[config.mk]
export PLATFORM = asap7
export DESIGN_NAME = uart_cmd_rx
export DESIGN_NICKNAME = d
export VERILOG_FILES = /design/src/rtl/giraffe_uart_pkg.sv /design/src/rtl/uart_rx_byte.sv /design/src/rtl/uart_cmd_rx.sv
export SDC_FILE = /design/constraint.sdc
export NUM_CORES = 1
export LEC_CHECK = 0
export ABC_CLOCK_PERIOD_IN_PS = 470
export BUFFER_PORTS_ARGS = -buffer_cell BUFx2_ASAP7_75t_R
export CORE_MARGIN = 0.5
export CORE_UTILIZATION = 24
export CORNER = BC
export DETAILED_ROUTE_END_ITERATION = 6
export GPL_ROUTABILITY_DRIVEN = 0
export HOLD_SLACK_MARGIN = 5.0
export SKIP_CTS_REPAIR_TIMING = 1
export SLEW_MARGIN = 20
export SYNTH_ARGS = -nofsm -noshare
export SYNTH_HDL_FRONTEND = slang
export SYNTH_SLANG_ARGS = --single-unit
[constraint.sdc]
# times in ps, capacitances in fF
create_clock -name clk_50M -period 470 [get_ports clk_50M]
set_input_delay 94 -clock clk_50M [delete_from_list [all_inputs] [get_ports clk_50M]]
set_output_delay 94 -clock clk_50M [all_outputs]
set_load 2 [all_outputs]
[src/rtl/giraffe_uart_pkg.sv]
// Shared constants and state types for the Giraffe host command UART receiver.
package giraffe_uart_pkg;

    localparam logic [7:0] HDR_BYTE  = 8'hA5;
    localparam logic [7:0] OPC_NOWA  = 8'h01;
    localparam logic [7:0] OPC_CALIB = 8'h02;
    localparam logic [7:0] OPC_START = 8'h03;

    typedef enum logic [1:0] {
        RX_IDLE,
        RX_START,
        RX_DATA,
        RX_STOP
    } rx_state_t;

    typedef enum logic [2:0] {
        P_HDR,
        P_OPC,
        P_HI,
        P_LO,
        P_SUM
    } prs_state_t;

    function automatic logic [7:0] frame_sum(input logic [7:0] opc,
                                             input logic [7:0] hi,
                                             input logic [7:0] lo);
        return opc ^ hi ^ lo;
    endfunction

endpackage

[src/rtl/uart_rx_byte.sv]
// 8N1-style UART byte deserialiser: 2-flop synchroniser, mid-bit sampling, stop-bit check.
module uart_rx_byte
    import giraffe_uart_pkg::*;
#(
    parameter int CLKS_PER_BIT  = 195,
    parameter int UART_NUM_DATA = 8,
    parameter int UART_NUM_STOP = 1
) (
    input  logic       clk,
    input  logic       rst,
    input  logic       rxd,
    output logic [7:0] byte_data,
    output logic       byte_valid,
    output logic       frame_err
);

    localparam int HALF  = CLKS_PER_BIT / 2;
    localparam int CNT_W = $clog2(CLKS_PER_BIT + 1);

    logic [1:0]       sync;
    logic             rx_s;
    rx_state_t        state, state_n;
    logic [CNT_W-1:0] cnt, cnt_n;
    logic [3:0]       bit_idx, bit_n;
    logic [7:0]       shreg, sh_n;
    logic             armed, armed_n;
    logic             valid_n, ferr_n;

    assign rx_s      = sync[1];
    assign byte_data = shreg >> (8 - UART_NUM_DATA);

    always_ff @(posedge clk or posedge rst) begin
        if (rst) begin
            sync       <= 2'b11;
            state      <= RX_IDLE;
            cnt        <= '0;
            bit_idx    <= '0;
            shreg      <= '0;
            armed      <= 1'b0;
            byte_valid <= 1'b0;
            frame_err  <= 1'b0;
        end else begin
            sync       <= {sync[0], rxd};
            state      <= state_n;
            cnt        <= cnt_n;
            bit_idx    <= bit_n;
            shreg      <= sh_n;
            armed      <= armed_n;
            byte_valid <= valid_n;
            frame_err  <= ferr_n;
        end
    end

    always_comb begin
        state_n = state;
        cnt_n   = cnt;
        bit_n   = bit_idx;
        sh_n    = shreg;
        armed_n = armed;
        valid_n = 1'b0;
        ferr_n  = 1'b0;
        case (state)
            RX_IDLE: begin
                cnt_n = '0;
                bit_n = '0;
                // armed only after a high level, so a held-low line never starts a byte
                if (rx_s)       armed_n = 1'b1;
                else if (armed) state_n = RX_START;
            end
            RX_START: begin
                if (cnt == CNT_W'(HALF - 1)) begin
                    cnt_n   = '0;
                    state_n = rx_s ? RX_IDLE : RX_DATA;
                end else begin
                    cnt_n = cnt + 1'b1;
                end
            end
            RX_DATA: begin
                if (cnt == CNT_W'(CLKS_PER_BIT - 1)) begin
                    cnt_n = '0;
                    sh_n  = {rx_s, shreg[7:1]};
                    if (bit_idx == 4'(UART_NUM_DATA - 1)) begin
                        bit_n   = '0;
                        state_n = RX_STOP;
                    end else begin
                        bit_n = bit_idx + 1'b1;
                    end
                end else begin
                    cnt_n = cnt + 1'b1;
                end
            end
            RX_STOP: begin
                if (cnt == CNT_W'(CLKS_PER_BIT - 1)) begin
                    cnt_n = '0;
                    if (!rx_s) begin
                        ferr_n  = 1'b1;
                        armed_n = 1'b0;
                        state_n = RX_IDLE;
                    end else if (bit_idx == 4'(UART_NUM_STOP - 1)) begin
                        valid_n = 1'b1;
                        state_n = RX_IDLE;
                    end else begin
                        bit_n = bit_idx + 1'b1;
                    end
                end else begin
                    cnt_n = cnt + 1'b1;
                end
            end
            default: state_n = RX_IDLE;
        endcase
    end

endmodule

[src/rtl/uart_cmd_rx.sv]
// Host command receiver: parses 0xA5-framed commands into NOWA / calib / start controls.
// Define UART_CMD_CHECKSUM_EN for the 5-byte frame with XOR checksum; default is 4-byte frames.
module uart_cmd_rx
    import giraffe_uart_pkg::*;
#(
    parameter int BAUDRATE      = 256000,
    parameter int FREQ          = 50_000_000,
    parameter int UART_NUM_DATA = 8,
    parameter int UART_NUM_STOP = 1,
    parameter int TIMEOUT_CYC   = 1_000_000
) (
    input  logic       clk_50M,
    input  logic       rst,
    input  logic       rxfM,
    output logic [8:0] NOWA_cmd,
    output logic       calib_ena_cmd,
    output logic       start_pulse,
    output logic       cmd_ack,
    output logic       cmd_err,
    output logic       frame_err
);

    localparam int CLKS_PER_BIT = FREQ / BAUDRATE;
    localparam int TMO_W        = $clog2(TIMEOUT_CYC + 1);
`ifdef UART_CMD_CHECKSUM_EN
    localparam int HI_W = 8;
`else
    localparam int HI_W = 1;
`endif

    logic [7:0]       byte_data;
    logic             byte_valid, rx_ferr;
    prs_state_t       pstate, pstate_n;
    logic [7:0]       opc_q, opc_n;
    logic [HI_W-1:0]  hi_q, hi_n;
    logic [TMO_W-1:0] tmo, tmo_n;
    logic [8:0]       nowa_n;
    logic             calib_n, start_n, ack_n, err_n;
    logic             do_exec;
    logic [7:0]       ex_lo;
`ifdef UART_CMD_CHECKSUM_EN
    logic [7:0]       lo_q, lo_n;
`endif

    uart_rx_byte #(
        .CLKS_PER_BIT (CLKS_PER_BIT),
        .UART_NUM_DATA(UART_NUM_DATA),
        .UART_NUM_STOP(UART_NUM_STOP)
    ) u_rx (
        .clk       (clk_50M),
        .rst       (rst),
        .rxd       (rxfM),
        .byte_data (byte_data),
        .byte_valid(byte_valid),
        .frame_err (rx_ferr)
    );

    assign frame_err = rx_ferr;

    always_ff @(posedge clk_50M or posedge rst) begin
        if (rst) begin
            pstate        <= P_HDR;
            opc_q         <= '0;
            hi_q          <= '0;
            tmo           <= '0;
            NOWA_cmd      <= '0;
            calib_ena_cmd <= 1'b0;
            start_pulse   <= 1'b0;
            cmd_ack       <= 1'b0;
            cmd_err       <= 1'b0;
        end else begin
            pstate        <= pstate_n;
            opc_q         <= opc_n;
            hi_q          <= hi_n;
            tmo           <= tmo_n;
            NOWA_cmd      <= nowa_n;
            calib_ena_cmd <= calib_n;
            start_pulse   <= start_n;
            cmd_ack       <= ack_n;
            cmd_err       <= err_n;
        end
    end

`ifdef UART_CMD_CHECKSUM_EN
    always_ff @(posedge clk_50M or posedge rst) begin
        if (rst) lo_q <= '0;
        else     lo_q <= lo_n;
    end
`endif

    always_comb begin
        pstate_n = pstate;
        opc_n    = opc_q;
        hi_n     = hi_q;
        tmo_n    = tmo;
        nowa_n   = NOWA_cmd;
        calib_n  = calib_ena_cmd;
        start_n  = 1'b0;
        ack_n    = 1'b0;
        err_n    = 1'b0;
        do_exec  = 1'b0;
        ex_lo    = byte_data;
`ifdef UART_CMD_CHECKSUM_EN
        lo_n     = lo_q;
`endif
        if (rx_ferr) begin
            pstate_n = P_HDR;
            tmo_n    = '0;
        end else if (byte_valid) begin
            tmo_n = '0;
            case (pstate)
                P_HDR: if (byte_data == HDR_BYTE) pstate_n = P_OPC;
                P_OPC: begin
                    opc_n    = byte_data;
                    pstate_n = P_HI;
                end
                P_HI: begin
                    hi_n     = byte_data[HI_W-1:0];
                    pstate_n = P_LO;
                end
                P_LO: begin
`ifdef UART_CMD_CHECKSUM_EN
                    lo_n     = byte_data;
                    pstate_n = P_SUM;
`else
                    do_exec  = 1'b1;
                    pstate_n = P_HDR;
`endif
                end
`ifdef UART_CMD_CHECKSUM_EN
                P_SUM: begin
                    ex_lo    = lo_q;
                    if (byte_data == frame_sum(opc_q, hi_q, lo_q)) do_exec = 1'b1;
                    else                                           err_n   = 1'b1;
                    pstate_n = P_HDR;
                end
`endif
                default: pstate_n = P_HDR;
            endcase
        end else if (pstate != P_HDR) begin
            // stale partial frame is dropped without any strobe
            if (tmo == TMO_W'(TIMEOUT_CYC - 1)) begin
                pstate_n = P_HDR;
                tmo_n    = '0;
            end else begin
                tmo_n = tmo + 1'b1;
            end
        end

        if (do_exec) begin
            case (opc_q)
                OPC_NOWA: begin
                    nowa_n = {hi_q[0], ex_lo};
                    ack_n  = 1'b1;
                end
                OPC_CALIB: begin
                    calib_n = ex_lo[0];
                    ack_n   = 1'b1;
                end
                OPC_START: begin
                    start_n = 1'b1;
                    ack_n   = 1'b1;
                end
                default: err_n = 1'b1;
            endcase
        end
    end

endmodule

; ---- Word-level counts from Yosys, hierarchy flattened
; Index checks and enable logic that the tools add are counted.
[totals]
elab_cells = 115
out_inout_bits = 14
input_bits = 3
ff_bits = 72
[classes]
eq_ne = 26
mux = 49
n_bitwise = 1
add_sub_neg = 3
n_reduce_logical = 19
[op_table]
columns = operator, count
row1 = 2-to-1 mux 20 bit, 4
row2 = one-hot mux 8 bit (3 select lines), 1
row3 = "adder 20 x 1 -> 20 bit, second input constant", 1
row4 = "equality test 20 bit, second input constant", 1
row5 = 2-to-1 mux 4 bit, 5
row6 = 2-to-1 mux 1 bit, 19
row7 = 2-to-1 mux 2 bit, 9
row8 = "equality test 8 x 2 -> 1 bit, second input constant", 2
row9 = "equality test 8 bit, second input constant", 2
row10 = 2-to-1 mux 8 bit, 2
row11 = 2-to-1 mux 3 bit, 5
row12 = "inequality test 2 x 1 -> 1 bit, second input constant", 7
row13 = one-hot mux 4 bit (3 select lines), 1
row14 = nonzero test 3 bit, 4
row15 = one-hot mux 3 bit (3 select lines), 1
row16 = AND reduction 3 bit, 3
row17 = "adder 8 x 1 -> 8 bit, second input constant", 1
row18 = "equality test 8 x 1 -> 1 bit, second input constant", 1
row19 = "equality test 8 x 7 -> 1 bit, second input constant", 1
row20 = one-hot mux 2 bit (4 select lines), 1
row21 = AND reduction 7 bit, 1
row22 = "equality test 3 x 2 -> 1 bit, second input constant", 2
row23 = "inequality test 2 bit, second input constant", 3
row24 = AND reduction 2 bit, 3
row25 = 17 further kinds, 18

; ---- Logic depth before layout (Yosys ltp)
[depth]
ltp_word = 5
ltp_mapped = 7
ltp_nobuf = 5

; ---- Hierarchy
; A second synthesis with hierarchy kept.
[unflattened]
cells_unflattened = 353
hier_area_um2 = 52.342
[modules_own_cells]
columns = mod, seq_area_each_um2, cells_per_inst, area_each_um2, instances
row1 = uart_cmd_rx, 16.680, 215, 32.368, 1
row2 = uart_rx_byte, 10.235, 138, 19.975, 1

; ---- Worst setup path after synthesis
; No wires, ideal clock.
[synth_timing]
path_type = reg-to-reg
from = register tmo[5]
to = register tmo[17]
arrival_time_ps = 213.2
setup_time_ps = 14.5
required_ps = 455.5
slack_ps = 242.3
path_buffers = 0
path_stages_with_launch = 6
synth_period_minus_slack_ps = 227.7
cell_sequence = DFFASRHQNx1 > OR5x1 > OR5x2 > OR4x2 > XOR2x2 > AND2x4
[synth_via]
elab_chain_cells = 5
word_cells_on_any_way = 6
cone_classes = add/sub: 1 / eq/ne: 1 / mux: 4
[synth_lines]
columns = element, line
row1 = "start, declared", uart_cmd_rx.sv:36  ; logic [TMO_W-1:0] tmo, tmo_n;
row2 = "start signal, assigned", uart_cmd_rx.sv:75  ; tmo <= tmo_n;
row3 = adder 20 x 1 -> 20 bit or equality test 20 bit (tied branches), "uart_cmd_rx.sv:146, uart_cmd_rx.sv:142"
row4 = 2-to-1 mux 20 bit (*), uart_cmd_rx.sv:142  ; if (tmo == TMO_W'(TIMEOUT_CYC - 1)) begin
row5 = 2-to-1 mux 20 bit (*), uart_cmd_rx.sv:140  ; end else if (pstate != P_HDR) begin
row6 = 2-to-1 mux 20 bit (*), uart_cmd_rx.sv:109  ; end else if (byte_valid) begin
row7 = 2-to-1 mux 20 bit (*), uart_cmd_rx.sv:106  ; if (rx_ferr) begin
; Mark *: on every way between the ends. The rest lies on a longest branch, timed or not. The select of a mux whose other input is x is not followed.
; A chain may end at the register's enable or synchronous reset.

; ---- Worst setup path in the final report
[layout_timing]
from = register tmo[3]
to = register tmo[17]
; Same word-level chain as after synthesis.

==> impl_metrics.csv <==
group,metric,value,unit
grt,grt_pass1_vias,2986,
grt,grt_usage,0.0437,
route,via_per_inst,6.09,
critical_path,crit_path_max_fanout,7,
clock_tree,cts_tree,"built",
power_and_ir_drop,seqPwrFrac,0.404,
sta,fin_ws,231,ps
finish,nets,432,
sta,rsz0062_at_grt,"no",
sta,setup_viol_count_final,0,
critical_path,cp.required,504,ps
clock_tree,root_buffer,"BUFx4",
power_and_ir_drop,clock_power_share,0.474,
logic_synthesis,syn_inst,341,
sta,max_slew_margin,0.664,
sta,finalHoldViolations,0,
power_and_ir_drop,power.leakage,27.5,nW
grt,grt.overflow.total,0,
sta,worstMarginPinSlew,107,ps
die,pin_count,17,
clock_tree,worstSkewPairLatency,47,ps
power_and_ir_drop,ir_worst_vdd,0.00192,V
sta,skew,2.67,ps
clock_tree,clock_sinks,71,
die,dieArea,245,sq um
sta,report.final.slew_viol_count,0,
grt,grt_pass1_wl,1.39,mm
power_and_ir_drop,combPwrFrac,0.122,
placement,dp_slack,235,ps
critical_path,path_cells,"OR5x1 > OR5x2 > OR4x2 > XOR2x2 > AND2x4",
worst_hold_path,hold_path.class,"register to register",
critical_path,startpoint_type,"register",
sta,max_freq,4180,MHz
finish,final.fill_count,961,
clock_tree,max-clock-path-buffers,2,
grt,grt_max_degree,44,
route,first_pass_iters,4,
power_and_ir_drop,p_sw,0.128,mW
placement,portBuffers,16,
power_and_ir_drop,power.internal,0.289,mW
status,outcome,"complete, no violations",
job,drv_cap,0,
route,wire_per_inst,1.50,microns
sta,whs,31.2,ps
clock_tree,numCtsBuffers,9,
power_and_ir_drop,pwr_density_cell,6890,nW/um^2
die,start_util,0.243,
critical_path,cpMaxStageDelayCell,"DFFASRHQNx1",
logic_synthesis,synthTopCellsByArea,"DFFASRHQNx1, AND3x1, NAND2x1, AOI21x1, INVx1",
route,drtAntennaViolNets,0,
logic_synthesis,avgSynthCellArea,0.151,sq um
route,dr.first_iter.drc_count,58,
logic_synthesis,yosysWarnings,1,
critical_path,worstSetupPathType,"register to register",
logic_synthesis,yosys.area.top_type_share,0.522,
die,die_h,15.7,microns
die,die_w,15.7,microns
route,num_vias,3300,
critical_path,arrival,273,ps
die,num_rows,54,
logic_synthesis,yosys.area.top_type,"DFFASRHQNx1",
placement,dpl.hpwl,594,microns
sta,fin_crit,239,ps
route,drc,0,
critical_path,critPathCaptureType,"register",
finish,n_antenna_cell,0,
clock_tree,clk_pin_slew,18,ps
finish,drive_gt1_frac,0.207,
route,wl,815,microns
die,core_area,213,sq um
logic_synthesis,ys_seq_area_frac,0.522,
worst_hold_path,min_from,"u_rx.sync[0]$_DFF_PP1_",
finish,area_growth,17.2,%
power_and_ir_drop,p_sw_frac,0.306,
clock_tree,cts-htree-levels,3,
critical_path,cpPeakStageDelay,60,ps
logic_synthesis,syn_area,51.6,sq um
critical_path,startpoint,"tmo[3]$_DFFE_PP0P_",
sta,timing.setup.tns,0,ps
logic_synthesis,yosysUniqueCellTypes,32,
logic_synthesis,ys_ff_latch,71,
critical_path,rr_startpoint,"tmo[3]$_DFFE_PP0P_",
sta,fin_crit_sh,0.509,
[critical path: cells and delay by family, from the launching register on]
family	cells	cell delay, ps
xor+xnor	1	27
flops	1	60
simple gates	4	138
[cell usage after synthesis (all sizes together)]
master     number
NOR2           10
AND2           16
OR5             9
OAI21          12
OR2             6
OA211           1
OR4            12
AND5            2
NAND3           2
BUF            10
OR3            17
AND4            9
XOR2            7
DFFASRHQN      71
NAND2          26
OA21           18
INV            43
XNOR2           2
NOR3            1
TIEHI           1
AO21           14
AO31            1
AND3           33
AOI21          17
AO32            1
[path summary, 6_finish.rpt]
| path | end | slack [ps] | depth (start not counted) |
|---|---|---|---|
| max | tmo[17]$_DFFE_PP0P_ | 231 | 5 |
| min | u_rx.sync[1]$_DFF_PP1_ | 31 | 1 |
| max reg2reg | tmo[17]$_DFFE_PP0P_ | 231 | 5 |
| min reg2reg | u_rx.sync[1]$_DFF_PP1_ | 31 | 1 |
| max in group asynchronous | opc_q[3]$_DFFE_PP0P_ | 319 | 3 |
| min in group asynchronous | tmo[19]$_DFFE_PP0P_ | 64 | 2 |
[metrics by stage]
step                      total power [mW]  instance area (sq um)  utilization  cells
after CTS                            0.421                   60.5        0.284    542
after detailed placement             0.223                   58.2        0.274    526
after global placement               0.222                   58.2        0.274    526
after floorplan                      0.217                   54.6            -    411
after global routing                 0.432                   60.5        0.284    542
final                                0.417                   60.5        0.284    542
[cell usage in the layout (no fill, tap or decap), types with 2 or more instances in the layout]
cell	instances
NAND3x1	2
BUFx2	16
INVx1	42
AND4x1	9
AND2x2	14
BUFx12	4
OAI21x1	12
AND5x1	2
OR4x1	10
NOR2x1	10
BUFx4	9
AOI21x1	17
OA21x2	18
AND2x4	2
AO21x1	14
AND3x1	32
XNOR2x2	2
XOR2x2	7
OR4x2	2
TIEHIx1	71
OR2x2	6
DFFASRHQNx1	71
NAND2x1	26
OR5x1	8
OR3x1	16
[metal layers]
| layer | routed length (microns) | track usage | up-vias | share of wire |
|---|---|---|---|---|
| M1 | - | - | 1273 | - |
| M2 | 342 | 0.0987 | 1899 | 0.42 |
| M3 | 401 | 0.0830 | 108 | 0.49 |
| M4 | 49 | 0.0150 | 20 | 0.060 |
| M5 | 22 | 0.0184 | 0 | 0.027 |
| M6 | 0 | 0 | 0 | 0 |
| M7 | 0 | 0 | - | 0 |
[state kept, by name (all words and copies together), names as in the netlist]
name / cells
tmo: 20
NOWA_cmd: 9
opc_q: 8
u_rx.byte_data: 8
u_rx.cnt: 8
u_rx.bit_idx: 4
pstate: 2
u_rx.state: 2
u_rx.sync: 2
calib_ena_cmd: 1
cmd_ack: 1
cmd_err: 1
hi_q: 1
start_pulse: 1
u_rx.armed: 1
u_rx.byte_valid: 1
u_rx.frame_err: 1
[power by group through the flow]
stage	registers [mW]	clock network [mW]	logic, mW
after CTS	0.168	0.202	0.0506
after floorplan	0.169	0	0.0482
after global routing	0.169	0.209	0.0539
after global placement	0.172	0	0.0499
final	0.168	0.198	0.0508
after detailed placement	0.172	0	0.0508
[layout make-up]
cell class | instances | area [sq um] | area share
Tap cell | 108 | 3.15 | 0.0521
Inverter | 43 | 1.90 | 0.0313
Timing Repair Buffer | 17 | 1.25 | 0.0207
Clock buffer | 14 | 2.03 | 0.0335
Sequential cell | 71 | 26.9 | 0.445
Multi-Input combinational cell | 216 | 21.9 | 0.363
Tie cell | 71 | 3.11 | 0.0514
Clock inverter | 2 | 0.190 | 0.00313
[cell families after synthesis]
group / Yosys count / synth area share
simple gates: 143 / 0.263
flops: 71 / 0.522
other cells: 1 / 0.000848
compound gates: 64 / 0.134
xor+xnor: 9 / 0.0280
buf+inv: 53 / 0.0523
Power figures use the tool's default switching activity.
